$ cat src/rtl/regfile_pkg.sv
// Shared widths, reset-pattern helper and slot field bundle for the register-file stage.
package regfile_pkg;

   localparam int DATA_W_DEF = 8;
   localparam int OPC_W_DEF  = 4;
   localparam int DMA_W_DEF  = 4;
   localparam int DEPTH_DEF  = 8;
   localparam int AW_DEF     = $clog2(DEPTH_DEF);

   typedef struct packed {
      logic [AW_DEF-1:0]    opa;
      logic [AW_DEF-1:0]    opb;
      logic [AW_DEF-1:0]    dest;
      logic [OPC_W_DEF-1:0] opcode;
      logic [DMA_W_DEF-1:0] dmaddr;
   } rs_fields_t;

   // Register i starts at i*step, the top register at all ones; callers truncate to DATA_W.
   function automatic logic [63:0] reset_value(input int i, input int depth,
                                               input int data_w, input logic [63:0] step);
      logic [63:0] mask;
      mask = (data_w >= 64) ? '1 : ((64'd1 << data_w) - 64'd1);
      if (i == depth - 1) return mask;
      return (64'(i) * step) & mask;
   endfunction

endpackage

$ cat src/rtl/regfile_stage_if.sv
// Decode-side, writeback and execute-side signals of the register-file stage.
interface regfile_stage_if #(
   parameter int AW     = 3,
   parameter int DATA_W = 8,
   parameter int OPC_W  = 4,
   parameter int DMA_W  = 4
);
   logic              in_valid;
   logic              in_ready;
   logic [AW-1:0]     in_opa;
   logic [AW-1:0]     in_opb;
   logic [AW-1:0]     in_dest;
   logic [OPC_W-1:0]  in_opcode;
   logic [DMA_W-1:0]  in_dmaddr;
   logic              flush;
   logic              wr_en;
   logic [AW-1:0]     wr_addr;
   logic [DATA_W-1:0] wr_data;
   logic              out_valid;
   logic              out_ready;
   logic [DATA_W-1:0] out_operand_a;
   logic [DATA_W-1:0] out_operand_b;
   logic [AW-1:0]     out_opa;
   logic [AW-1:0]     out_opb;
   logic [AW-1:0]     out_dest;
   logic [OPC_W-1:0]  out_opcode;
   logic [DMA_W-1:0]  out_dmaddr;

   modport master (
      output in_valid, in_opa, in_opb, in_dest, in_opcode, in_dmaddr,
             flush, wr_en, wr_addr, wr_data, out_ready,
      input  in_ready, out_valid, out_operand_a, out_operand_b,
             out_opa, out_opb, out_dest, out_opcode, out_dmaddr
   );

   modport slave (
      input  in_valid, in_opa, in_opb, in_dest, in_opcode, in_dmaddr,
             flush, wr_en, wr_addr, wr_data, out_ready,
      output in_ready, out_valid, out_operand_a, out_operand_b,
             out_opa, out_opb, out_dest, out_opcode, out_dmaddr
   );
endinterface

$ cat src/rtl/regfile_array.sv
// Register storage with two combinational read ports; same-cycle write forwarding
// on the read ports is enabled by defining REGFILE_FORWARD_EN.
module regfile_array
   import regfile_pkg::*;
#(
   parameter int                DATA_W     = DATA_W_DEF,
   parameter int                DEPTH      = DEPTH_DEF,
   parameter logic [DATA_W-1:0] RESET_STEP = 8'h22,
   parameter bit                ZERO_REG   = 1'b0,
   localparam int               AW         = $clog2(DEPTH)
) (
   input  logic              clk,
   input  logic              reset,
   input  logic              i_wr_en,
   input  logic [AW-1:0]     i_wr_addr,
   input  logic [DATA_W-1:0] i_wr_data,
   input  logic [AW-1:0]     i_rd_addr_a,
   input  logic [AW-1:0]     i_rd_addr_b,
   output logic [DATA_W-1:0] o_rd_data_a,
   output logic [DATA_W-1:0] o_rd_data_b
);

   logic [DATA_W-1:0] r_mem [DEPTH];
   logic              w_wr_ok;
   logic [DATA_W-1:0] w_rd_data_a;
   logic [DATA_W-1:0] w_rd_data_b;

   assign w_wr_ok = i_wr_en && !(ZERO_REG && i_wr_addr == '0);

   // NOTE: the array is flops, not a RAM macro, so every entry is async-reset to its pattern.
   always_ff @(posedge clk or posedge reset) begin
      if (reset) begin
         for (int i = 0; i < DEPTH; i++)
            r_mem[i] <= DATA_W'(reset_value(i, DEPTH, DATA_W, 64'(RESET_STEP)));
      end else if (w_wr_ok) begin
         // NOTE: non-blocking so every reader of r_mem this edge sees the pre-write value.
         r_mem[i_wr_addr] <= i_wr_data;
      end
   end

   // NOTE: defaults first on every path keep this purely combinational (no latch).
   always_comb begin
      w_rd_data_a = r_mem[i_rd_addr_a];
      w_rd_data_b = r_mem[i_rd_addr_b];
`ifdef REGFILE_FORWARD_EN
      if (w_wr_ok && i_wr_addr == i_rd_addr_a) w_rd_data_a = i_wr_data;
      if (w_wr_ok && i_wr_addr == i_rd_addr_b) w_rd_data_b = i_wr_data;
`endif
      if (ZERO_REG && i_rd_addr_a == '0) w_rd_data_a = '0;
      if (ZERO_REG && i_rd_addr_b == '0) w_rd_data_b = '0;
   end

   assign o_rd_data_a = w_rd_data_a;
   assign o_rd_data_b = w_rd_data_b;

endmodule

$ cat src/rtl/regfile_stage.sv
// Register file fused with the decode-to-execute slot (valid/ready, stall, flush).
// Define REGFILE_FORWARD_EN to forward writeback data into accepted and stalled operands.
module regfile_stage
   import regfile_pkg::*;
#(
   parameter int                DATA_W     = DATA_W_DEF,
   parameter int                DEPTH      = DEPTH_DEF,
   parameter int                OPC_W      = OPC_W_DEF,
   parameter int                DMA_W      = DMA_W_DEF,
   parameter logic [DATA_W-1:0] RESET_STEP = 8'h22,
   parameter bit                ZERO_REG   = 1'b0,
   localparam int               AW         = $clog2(DEPTH)
) (
   input logic            clk,
   input logic            reset,
   regfile_stage_if.slave bus
);

   logic              w_accept;
   logic [DATA_W-1:0] w_rd_a;
   logic [DATA_W-1:0] w_rd_b;

   logic              r_valid;
   logic [DATA_W-1:0] r_op_a;
   logic [DATA_W-1:0] r_op_b;
   logic [AW-1:0]     r_opa;
   logic [AW-1:0]     r_opb;
   logic [AW-1:0]     r_dest;
   logic [OPC_W-1:0]  r_opcode;
   logic [DMA_W-1:0]  r_dmaddr;

   regfile_array #(
      .DATA_W     (DATA_W),
      .DEPTH      (DEPTH),
      .RESET_STEP (RESET_STEP),
      .ZERO_REG   (ZERO_REG)
   ) u_array (
      .clk         (clk),
      .reset       (reset),
      .i_wr_en     (bus.wr_en),
      .i_wr_addr   (bus.wr_addr),
      .i_wr_data   (bus.wr_data),
      .i_rd_addr_a (bus.in_opa),
      .i_rd_addr_b (bus.in_opb),
      .o_rd_data_a (w_rd_a),
      .o_rd_data_b (w_rd_b)
   );

   assign bus.in_ready = !bus.flush && (!r_valid || bus.out_ready);
   assign w_accept     = bus.in_valid && bus.in_ready;

`ifdef REGFILE_FORWARD_EN
   logic w_fwd_a;
   logic w_fwd_b;
   assign w_fwd_a = bus.wr_en && bus.wr_addr == r_opa && !(ZERO_REG && r_opa == '0);
   assign w_fwd_b = bus.wr_en && bus.wr_addr == r_opb && !(ZERO_REG && r_opb == '0);
`endif

   always_ff @(posedge clk or posedge reset) begin
      if (reset) begin
         r_valid  <= 1'b0;
         r_op_a   <= '0;
         r_op_b   <= '0;
         r_opa    <= '0;
         r_opb    <= '0;
         r_dest   <= '0;
         r_opcode <= '0;
         r_dmaddr <= '0;
      end else if (w_accept) begin
         r_valid  <= 1'b1;
         r_op_a   <= w_rd_a;
         r_op_b   <= w_rd_b;
         r_opa    <= bus.in_opa;
         r_opb    <= bus.in_opb;
         r_dest   <= bus.in_dest;
         r_opcode <= bus.in_opcode;
         r_dmaddr <= bus.in_dmaddr;
      end else if (bus.flush || bus.out_ready) begin
         // Flush, or drain with nothing accepted; clearing an empty slot is harmless.
         r_valid <= 1'b0;
`ifdef REGFILE_FORWARD_EN
      end else if (r_valid) begin
         if (w_fwd_a) r_op_a <= bus.wr_data;
         if (w_fwd_b) r_op_b <= bus.wr_data;
`endif
      end
   end

   assign bus.out_valid     = r_valid;
   assign bus.out_operand_a = r_op_a;
   assign bus.out_operand_b = r_op_b;
   assign bus.out_opa       = r_opa;
   assign bus.out_opb       = r_opb;
   assign bus.out_dest      = r_dest;
   assign bus.out_opcode    = r_opcode;
   assign bus.out_dmaddr    = r_dmaddr;

endmodule

$ cat src/flat_wrapper.sv
// flat-port wrapper written by rule: the top's interface ports become plain ports
module regfile_stage_flat import regfile_pkg::*;
#(
   parameter int                DATA_W     = DATA_W_DEF,
   parameter int                DEPTH      = DEPTH_DEF,
   parameter int                OPC_W      = OPC_W_DEF,
   parameter int                DMA_W      = DMA_W_DEF,
   parameter logic [DATA_W-1:0] RESET_STEP = 8'h22,
   parameter bit                ZERO_REG   = 1'b0,
   localparam int               AW         = $clog2(DEPTH)
)
  (clk, reset, bus_in_valid, bus_in_opa, bus_in_opb, bus_in_dest, bus_in_opcode, bus_in_dmaddr, bus_flush, bus_wr_en, bus_wr_addr, bus_wr_data, bus_out_ready, bus_in_ready, bus_out_valid, bus_out_operand_a, bus_out_operand_b, bus_out_opa, bus_out_opb, bus_out_dest, bus_out_opcode, bus_out_dmaddr);
  regfile_stage_if #(.AW(3), .DATA_W(DATA_W), .OPC_W(OPC_W), .DMA_W(DMA_W)) bus_i ();
  input logic clk;
  input logic reset;
  input wire logic [$bits(bus_i.in_valid)-1:0] bus_in_valid;
  input wire logic [$bits(bus_i.in_opa)-1:0] bus_in_opa;
  input wire logic [$bits(bus_i.in_opb)-1:0] bus_in_opb;
  input wire logic [$bits(bus_i.in_dest)-1:0] bus_in_dest;
  input wire logic [$bits(bus_i.in_opcode)-1:0] bus_in_opcode;
  input wire logic [$bits(bus_i.in_dmaddr)-1:0] bus_in_dmaddr;
  input wire logic [$bits(bus_i.flush)-1:0] bus_flush;
  input wire logic [$bits(bus_i.wr_en)-1:0] bus_wr_en;
  input wire logic [$bits(bus_i.wr_addr)-1:0] bus_wr_addr;
  input wire logic [$bits(bus_i.wr_data)-1:0] bus_wr_data;
  input wire logic [$bits(bus_i.out_ready)-1:0] bus_out_ready;
  output wire logic [$bits(bus_i.in_ready)-1:0] bus_in_ready;
  output wire logic [$bits(bus_i.out_valid)-1:0] bus_out_valid;
  output wire logic [$bits(bus_i.out_operand_a)-1:0] bus_out_operand_a;
  output wire logic [$bits(bus_i.out_operand_b)-1:0] bus_out_operand_b;
  output wire logic [$bits(bus_i.out_opa)-1:0] bus_out_opa;
  output wire logic [$bits(bus_i.out_opb)-1:0] bus_out_opb;
  output wire logic [$bits(bus_i.out_dest)-1:0] bus_out_dest;
  output wire logic [$bits(bus_i.out_opcode)-1:0] bus_out_opcode;
  output wire logic [$bits(bus_i.out_dmaddr)-1:0] bus_out_dmaddr;
  assign bus_i.in_valid = bus_in_valid;
  assign bus_i.in_opa = bus_in_opa;
  assign bus_i.in_opb = bus_in_opb;
  assign bus_i.in_dest = bus_in_dest;
  assign bus_i.in_opcode = bus_in_opcode;
  assign bus_i.in_dmaddr = bus_in_dmaddr;
  assign bus_i.flush = bus_flush;
  assign bus_i.wr_en = bus_wr_en;
  assign bus_i.wr_addr = bus_wr_addr;
  assign bus_i.wr_data = bus_wr_data;
  assign bus_i.out_ready = bus_out_ready;
  assign bus_in_ready = bus_i.in_ready;
  assign bus_out_valid = bus_i.out_valid;
  assign bus_out_operand_a = bus_i.out_operand_a;
  assign bus_out_operand_b = bus_i.out_operand_b;
  assign bus_out_opa = bus_i.out_opa;
  assign bus_out_opb = bus_i.out_opb;
  assign bus_out_dest = bus_i.out_dest;
  assign bus_out_opcode = bus_i.out_opcode;
  assign bus_out_dmaddr = bus_i.out_dmaddr;
  regfile_stage #(.DATA_W(DATA_W), .DEPTH(DEPTH), .OPC_W(OPC_W), .DMA_W(DMA_W), .RESET_STEP(RESET_STEP), .ZERO_REG(ZERO_REG)) u_core (.clk(clk), .reset(reset), .bus(bus_i));
endmodule
$ cat config.mk
export PLATFORM = asap7
export DESIGN_NAME = regfile_stage_flat
export DESIGN_NICKNAME = d
export VERILOG_FILES = /design/src/rtl/regfile_pkg.sv /design/src/rtl/regfile_stage_if.sv /design/src/rtl/regfile_array.sv /design/src/rtl/regfile_stage.sv /design/src/flat_wrapper.sv
export SDC_FILE = /design/constraint.sdc
export NUM_CORES = 1
export LEC_CHECK = 0
export BUFFER_PORTS_ARGS = -buffer_cell BUFx2_ASAP7_75t_R
export CAP_MARGIN = 0
export CORE_MARGIN = 1
export CORE_UTILIZATION = 32
export CORNER = WC
export DETAILED_ROUTE_END_ITERATION = 7
export PLACE_DENSITY_LB_ADDON = 0.12
export SYNTH_ARGS = -nofsm -noshare
export SYNTH_HDL_FRONTEND = slang
export SYNTH_SLANG_ARGS = --single-unit
$ cat constraint.sdc
# times in ps, capacitances in fF
create_clock -name clk -period 2380 [get_ports clk]
set_input_delay 476 -clock clk [delete_from_list [all_inputs] [get_ports clk]]
set_output_delay 476 -clock clk [all_outputs]
set_load 10 [all_outputs]
Yosys cells after proc, flatten, opt, wreduce, memory -nomap -nowiden

Index checks and enable logic that the tools add are counted.

Bits in registers: 98
Output and inout port bits: 35

$lt $le $gt $ge: 4
Multiplexer cells: 11
Bitwise gates (word level): 3
Reduce and logical (&&, ||, !) cells: 8

Operators with widths:

| cell                 | number |
|---|---|
| $bwmux W64           | 1 |
| $bmux W8 S3          | 2 |
| $mux W8              | 5 |
| $demux W8 S3         | 1 |
| $ge A4 B4 Y1 const B | 3 |
| $not A3 Y4           | 3 |
| $lt A4 B1 Y1 const B | 1 |
| $logic_and A1 B1 Y1  | 3 |
| $logic_not A1 Y1     | 2 |
| $logic_or A1 B1 Y1   | 2 |
| $mux W1              | 2 |
| $reduce_bool A2 Y1   | 1 |

Depth between registers and ports, before layout

Gate-level depths: netlist of the first run.

Depth in word-level cells: 6
Gate-level depth with buffers: 7
Gate-level depth less buffers: 4

Modules after synthesis

A second synthesis of the first run with hierarchy kept.

Cell total of the unflattened synthesis: 578
Area total of the unflattened synthesis: 82.290 um^2

By module, submodules not included:

| module        | instances | cells each | area an instance (um^2) | seq. area each (um^2) |
|---|---|---|---|---|
| regfile_array | 1         | 423        | 58.947                  | 24.261 |
| regfile_stage | 1         | 155        | 23.343                  | 12.889 |

Worst setup path after synthesis of the first run

Ideal clock, no wire load.

Kind: input port to output port
From: input port bus_out_ready
To: output port bus_in_ready
Data arrival time: 571.4 ps
Data required time: 1,904.0 ps
Setup slack: 1,332.6 ps
Stages on the path: 2
Path buffers: 0
Path through: NOR2x1 -> NOR2x1

Word-level cells in the longest chain between the ends: 2

Ends and longest elaborated chain:

| item                | line                | text |
|---|---|---|
| start: declaration  | flat_wrapper.sv:26  | `input wire logic [$bits(bus_i.out_ready)-1:0] bus_out_ready;` |
| $logic_or A1 B1 Y1  | regfile_stage.sv:49 | `assign bus.in_ready = !bus.flush && (!r_valid \|\| bus.out_ready);` |
| $logic_and A1 B1 Y1 | regfile_stage.sv:49 |  |
| end: declaration    | flat_wrapper.sv:27  | `output wire logic [$bits(bus_i.in_ready)-1:0] bus_in_ready;` |

No other way between the ends.

Worst setup path in the final report of the first run

Same ends and word-level chain as after synthesis.

==> results.rst, run 1 <==
.. list-table::
   :header-rows: 1

   * - Metric
     - Value
   * - Crit path max-delay cell type
     - BUFx2
   * - Final critical delay including setup and external delays
     - around 1100 ps
   * - CTS tree
     - built
   * - Netlist Area Pre-Place
     - between 80 and 90 sq um
   * - Flops & latches, synth
     - 98
   * - Largest stage delay on the critical path
     - around 55 ps
   * - Global router's overall resource usage
     - approximately 7%
   * - Gp weighted congestion
     - 0.5547
   * - Clock insertion delay at the later pin of the skew report
     - 97 ps
   * - Wire length of the first global-routing pass
     - 2804 microns
   * - Placed wire-length estimate
     - approximately 1300 microns
   * - Starting DRC count in detailed routing
     - between 100 and 150
   * - Yosys cell types
     - 17
   * - Number of sinks handled by clock tree synthesis
     - between 90 and 100
   * - Final total negative setup slack
     - 0 ps
   * - Required time of the critical path
     - around 1900 ps
   * - Top library cells by usage in the layout, fill and taps aside
     - NAND2x1 (163), OA21x2 (98), DFFASRHQNx1 (98), TIEHIx1 (98), INVx1 (73)
   * - Final Hold Viols
     - 0
   * - Critical path launch point type
     - input port
   * - Post-detailed-route DRC marker count
     - 0
   * - Core Box Area
     - 254.6 sq um
   * - Worst Setup Path Type
     - input port to output pin
   * - Share of the yosys chip area belonging to registers
     - 45.27%
   * - Transition time at the pin with the least slew margin
     - between 200 and 300 ps
   * - Power density over the cells
     - 1268 mW/mm^2
   * - Critical Path Sink Type
     - output pin
   * - Setup repair after global routing missed its margin
     - false
   * - Slew headroom
     - 20.69%
   * - Post-detailed-route via-to-cell ratio
     - around 6.6
   * - Share of the clock period used by the worst path after layout
     - a little under half
   * - Buffer count from post-CTS setup fixing
     - 0
   * - Total of buffers placed on input and output ports
     - roughly 70
   * - Crit Path Max Fanout
     - 3
   * - Die area
     - 324.5 sq um
   * - Worst hold path class
     - flop to flop
   * - Die width
     - between 15 and 20 microns
   * - Post-Route Skew
     - just over 7 ps
   * - Maximum level of the CTS H-tree
     - 3
   * - Initial core utilization
     - approximately a third
   * - Number of gates resized after cts
     - 0
   * - Leading cell type in the layout, fill and taps excluded
     - NAND2x1
   * - Floorplan die height
     - between 15 and 20 microns
   * - Register clock-pin slew on the reported worst setup and hold paths
     - about 40 ps
   * - Total count of max-transition violations in the final report
     - 0
   * - Total M3 wirelength after detailed routing
     - about 820 microns
   * - Count of buffering cells on the critical path with inverters included
     - 2
   * - Critical Path AT
     - between 600 and 700 ps
   * - Hold_buf cts
     - 0
   * - Result of the run
     - finished clean
   * - Count of maximum capacitance violations
     - 0
   * - Total clock buffers created by CTS
     - 9
   * - Root cell of the clock tree
     - BUFx4
   * - Worst IR Drop VDD
     - between 0.0003 and 0.0004 V
   * - Boundary Pins
     - 69
   * - Average detailed-routed wire length per instance
     - between 2 and 2.5 microns
   * - Maximum clock rate
     - between 900 and 1000 MHz
   * - Fraction of final layout cells with drive strength greater than 1
     - about a third
   * - Final standard cell count with taps included and fillers excluded
     - between 800 and 900
   * - Post-Route WL
     - about 1800 microns
   * - First-pass iteration count of the detailed router
     - 4
   * - Cell family with the largest share of critical-path delay
     - buffers and inverters
   * - Total vias in the final route
     - around 5.6k
   * - Static leakage
     - about 0.75 uW
   * - Final Net Count
     - ~760
   * - Wire length on M2
     - 843 microns
   * - Antenna diode count
     - 0
   * - Vias in the first global route
     - 4974
   * - Num rows
     - about 60
   * - Final count of negative-setup-slack endpoints
     - 0
   * - Number of synthesis warnings
     - 1
   * - Syn_area_per_cell
     - roughly 0.14 sq um
   * - Maximum number of buffers from clock root to sink
     - 2
   * - Syn Inst Count
     - slightly above 600
   * - Overflow left after global routing
     - 0
   * - M4 WL post-DR
     - 134 microns
   * - Number of antenna-violating nets in the routed design
     - 0
   * - Maximum number of pins on one net before global-route repair
     - between 70 and 80
   * - Power, Total
     - between 100 and 150 uW
   * - Placed Instances
     - between 800 and 900
   * - Synth-to-Final Area Change
     - 11.35%
   * - Ordered list of cells on the worst path
     - BUFx2 > NOR2x1 > NOR2x1 > BUFx2
==> cells in the mapped netlist (all sizes together) <==
| cell | n | area (sq um) |
|---|---|---|
| NOR2 | 2 | 0.1750 |
| BUF | 59 | 5.555 |
| NAND2 | 163 | 14.26 |
| AO21 | 16 | 1.400 |
| DFFASRHQN | 98 | 37.15 |
| OA21 | 98 | 10.00 |
| INV | 76 | 3.353 |
| TIEHI | 1 | 0.04374 |
| OR2 | 3 | 0.2624 |
| OA211 | 64 | 7.465 |
| OR4 | 19 | 1.939 |
| OR3 | 5 | 0.4520 |
==> metrics by stage <==
stage | util, % | setup slack (ps) | hold WS [ps] | cell area, sq um
2_1_floorplan | - | 1238 | 100.4 | 86.30
3_3_place_gp | 35.18 | 1302 | 102.4 | 89.58
3_5_place_dp | 35.18 | 1302 | 102.4 | 89.58
4_1_cts | 35.89 | 1301 | 102.3 | 91.37
5_1_grt | 35.89 | 1295 | 104.7 | 91.37
6_report | 35.89 | 1302 | 101.7 | 91.37
==> area by class of cell <==
class,instances,area [sq um]
fillers,1271,163.3
flip-flops and latches,98,37.15
multi-input cells,370,35.95
repair buffers,72,5.351
tie cells,98,4.287
well taps,118,3.441
inverters,76,3.397
clock buffers,14,1.720
clock inverters,1,0.07290
==> flip-flops by register name (all words and copies together) (netlist names) <==
signal,flops
u_core.u_array.r_mem,64
u_core.bus.out_operand_a,8
u_core.bus.out_operand_b,8
u_core.bus.out_dmaddr,4
u_core.bus.out_opcode,4
u_core.bus.out_dest,3
u_core.bus.out_opa,3
u_core.bus.out_opb,3
u_core.bus.out_valid,1
==> final timing paths <==
path | cells past startpoint | slack, ps | end | startpoint
hold reg to reg | 2 | 102 | u_core.bus.out_opcode[0]$_DFFE_PP0P_ | u_core.bus.out_opcode[0]$_DFFE_PP0P_
setup / recovery | 4 | 1302 | bus_in_ready | bus_out_ready
min in group asynchronous | 2 | 394 | u_core.bus.out_dmaddr[3]$_DFFE_PP0P_ | reset
max in group asynchronous | 3 | 1754 | u_core.u_array.r_mem[21]$_DFFE_PP1P_ | reset
setup reg to reg | 5 | 1783 | u_core.bus.out_operand_a[4]$_DFFE_PP0P_ | u_core.bus.out_valid$_DFFE_PP0P_
hold / removal | 2 | 102 | u_core.bus.out_opcode[0]$_DFFE_PP0P_ | u_core.bus.out_opcode[0]$_DFFE_PP0P_
==> power breakdown <==
group          switching (uW)  internal (uW)  total (uW)
clock                    12.1           10.5        22.6
sequential               6.42           44.6        51.3
combinational            23.1           18.5        42.0
==> metal layers <==
metal  vias up  share of wire, %  global-route usage [%]
M7           -                 0                       0
M6           0                 0                       0
M5           0               1.8                   1.825
M4          29               7.3                   1.378
M3         300                45                   12.66
M2        3172                46                   18.18
M1        2107                 -                       -
==> worst min-delay path, delay by kind of cell, from the launching register on <==
family | cells | cell delay, ps
AND/OR/NAND/NOR | 1 | 16
AO/OA/AOI/OAI | 1 | 24
flip-flops | 1 | 90
==> cell families after synthesis <==
group	after synthesis	share of synthesized area (%)
AO/OA/AOI/OAI	178	22.99
other	1	0.05330
flip-flops	98	45.27
AND/OR/NAND/NOR	192	20.82
buffers and inverters	135	10.86
No activity file was read; power rests on OpenSTA's default activity.
==> run 2, diff against run 1 <==
Clock period 2380 ps to 900 ps, I/O delays scaled along.
==> run 2 against run 1 <==
Highest routed layer unchanged; critical endpoint is now u_core.bus.out_operand_a[5]$_DFFE_PP0P_; power grew to 2.6 times the previous value; utilization hardly changed; largest cell class unchanged; sequential power grew to 2.7 times the previous value; largest power group unchanged; clock power is 140% higher; hold slack better by 0.069 ps.
==> results.rst, run 2 (same netlist as run 1, synthesis figures left out) <==
.. list-table::
   :header-rows: 1

   * - Metric
     - Value
   * - Result of the run
     - finished clean
   * - First-pass iteration count of the detailed router
     - 4 (unchanged)
   * - Final Hold Viols
     - 0 (unchanged)
   * - Maximum clock rate
     - between 1500 and 2000 MHz
   * - Hold_buf cts
     - 0 (unchanged)
   * - Critical Path Sink Type
     - flop
   * - Starting DRC count in detailed routing
     - 157 (+19%)
   * - Gp weighted congestion
     - 0.5619 (+1.3%)
   * - Maximum level of the CTS H-tree
     - 3 (unchanged)
   * - Maximum number of buffers from clock root to sink
     - 2 (unchanged)
   * - Slew headroom
     - 21.91% (+1.2 points)
   * - Top library cells by usage in the layout, fill and taps aside
     - NAND2x1 (163), OA21x2 (98), DFFASRHQNx1 (98), TIEHIx1 (98), INVx1 (73)
   * - Root cell of the clock tree
     - BUFx4
   * - Number of gates resized after cts
     - 0 (unchanged)
   * - Power density over the cells
     - 3291 mW/mm^2 (+160%)
   * - Count of filler cells inserted in the layout
     - 1281 (+0.79%)
   * - Antenna diode count
     - 0 (unchanged)
   * - Worst IR Drop VDD
     - 0.001041 V (+160%)
   * - Worst slack on hold paths
     - 101.8 ps (+0.06900 ps)
   * - Synth-to-Final Area Change
     - 11.25% (about the same)
   * - Crit Path Max Fanout
     - 40 (+37)
   * - Critical path launch point type
     - flop
   * - Non-Filler Cell Area, Final
     - 91.29 sq um (about the same)
   * - Total vias in the final route
     - 5584 (-0.43%)
   * - Die width
     - 18.01 microns (unchanged)
   * - Boundary Pins
     - 69 (unchanged)
   * - Core Box Area
     - 254.6 sq um (unchanged)
   * - Clock insertion delay at the later pin of the skew report
     - 98 ps (about the same)
   * - Final critical delay including setup and external delays
     - 527.8 ps
   * - Num rows
     - 59 (unchanged)
   * - Buffer count from post-CTS setup fixing
     - 0 (unchanged)
   * - Share of power burned in combinational logic
     - 36.7% (+0.4 points)
   * - Setup repair after global routing missed its margin
     - false
   * - Placed wire-length estimate
     - 1298 microns (+3.4%)
   * - Area of placed instances
     - 89.73 sq um (+0.16%)
   * - Register containing the most flip-flops in the final layout
     - u_core.u_array.r_mem
   * - Vias in the first global route
     - 4991 (+0.34%)
   * - Global router's overall resource usage
     - 6.881% (-0.034 points)
   * - Overflow left after global routing
     - 0 (unchanged)
   * - Transition time at the pin with the least slew margin
     - 249.9 ps (-3.913 ps)
   * - Fraction of final layout cells with drive strength greater than 1
     - 35.38% (+0.27 points)
   * - Register clock-pin slew on the reported worst setup and hold paths
     - 43 ps (+2 ps)
   * - Total count of max-transition violations in the final report
     - 0 (unchanged)
   * - Switching part of the total power
     - 37.47% (+1.6 points)
   * - Post-detailed-route via-to-cell ratio
     - 6.569 (-0.78%)
   * - Placed Instances
     - 834 (+0.24%)
   * - Share of the clock period used by the worst path after layout
     - about three fifths
   * - Sequential group share of total power
     - 45.1% (+0.9 points)
   * - Count of maximum capacitance violations
     - 0 (unchanged)
   * - Critical Path AT
     - 595 ps (-8 ps)
   * - Post-Route WL
     - 1837 microns (+0.27%)
   * - Post-detailed-route DRC marker count
     - 0 (unchanged)
   * - Final total negative setup slack
     - 0 ps (unchanged)
   * - Required time of the critical path
     - 967 ps (-937 ps)
   * - Flip-flop count of the largest register after layout
     - 64 (unchanged)
   * - Number of antenna-violating nets in the routed design
     - 0 (unchanged)
   * - Final count of negative-setup-slack endpoints
     - 0 (unchanged)
   * - Leading cell type in the layout, fill and taps excluded
     - NAND2x1
   * - Worst Setup Path Type
     - flop to flop
   * - Internal
     - 187.1 uW (+150%)
   * - Total clock buffers created by CTS
     - 9 (unchanged)
   * - Wire length of the first global-routing pass
     - 2803 microns (about the same)
   * - Worst hold path class
     - flop to flop
   * - Final Net Count
     - 761 (+0.26%)
   * - Number of sinks handled by clock tree synthesis
     - 98 (unchanged)
   * - CTS tree
     - built
   * - Clock power share
     - 18.1% (-1.4 points)
   * - Maximum number of pins on one net before global-route repair
     - 54 (-25%)
   * - Die area
     - 324.5 sq um (unchanged)
   * - Switching Power
     - 112.5 uW (+170%)
   * - Static leakage
     - 0.7425 uW (-0.46%)
   * - Final standard cell count with taps included and fillers excluded
     - 850 (+0.35%)
   * - Average detailed-routed wire length per instance
     - 2.161 microns (about the same)
   * - Post-Route Skew
     - 9.032 ps (+1.978 ps)
   * - Floorplan die height
     - 18.01 microns (unchanged)
   * - Total of buffers placed on input and output ports
     - 68 (unchanged)
   * - Initial core utilization
     - 32.23% (unchanged)
run 2: final timing paths:
path                                                 startpoint                                       to  slack (ps)  depth (start not counted)
max                            u_core.bus.out_valid$_DFFE_PP0P_  u_core.bus.out_operand_a[5]$_DFFE_PP0P_         372                          5
min                        u_core.bus.out_opcode[3]$_DFFE_PP0P_     u_core.bus.out_opcode[3]$_DFFE_PP0P_         102                          2
max reg2reg                    u_core.bus.out_valid$_DFFE_PP0P_  u_core.bus.out_operand_a[5]$_DFFE_PP0P_         372                          5
min reg2reg                u_core.bus.out_opcode[3]$_DFFE_PP0P_     u_core.bus.out_opcode[3]$_DFFE_PP0P_         102                          2
max in group asynchronous                                 reset     u_core.u_array.r_mem[33]$_DFFE_PP1P_         577                          3
min in group asynchronous                                 reset     u_core.bus.out_dmaddr[3]$_DFFE_PP0P_         107                          2
run 2: worst max-delay path, cell delays in order (launching register included):
cell and delay (ps):
DFFASRHQNx1 106, NOR2x1 34, OR3x2 110, BUFx5 111, OR2x2 69, OA211x2 46
run 2: cell type report:
cell class	instances	area [sq um]	area share [%]
inverter	76	3.397	3.721
timing repair buffer	74	5.497	6.021
clock inverter	4	0.3208	0.3514
tie	98	4.287	4.696
multi-input combinational	370	35.95	39.39
clock buffer	12	1.239	1.358
sequential	98	37.15	40.70
tap	118	3.441	3.769
run 2: layer usage:
metal | track usage (%) | wire length [microns] | vias up
M1 | - | - | 2112
M2 | 17.97 | 841 | 3182
M3 | 12.46 | 809 | 260
M4 | 1.982 | 153 | 30
M5 | 1.550 | 33 | 0
M6 | 0 | 0 | 0
M7 | 0 | 0 | -
run 2: power groups by stage:
stage                     sequential, uW  clock, uW  combinational, uW
after floorplan                      137          0               99.5
after global placement               138          0                110
after detailed placement             138          0                111
after CTS                            136       55.9                111
after global routing                 137       58.9                116
final                                136       54.4                110
run 2: per-stage QoR:
stage                     setup slack [ps]  total power (uW)  utilization [%]
after global placement               290.6             248.3            35.24
after detailed placement             288.2             249.0            35.24
after floorplan                      53.61             236.2                -
final                                372.2             300.4            35.85
after global routing                 366.3             311.7            35.85
after CTS                            380.6             302.5            35.85
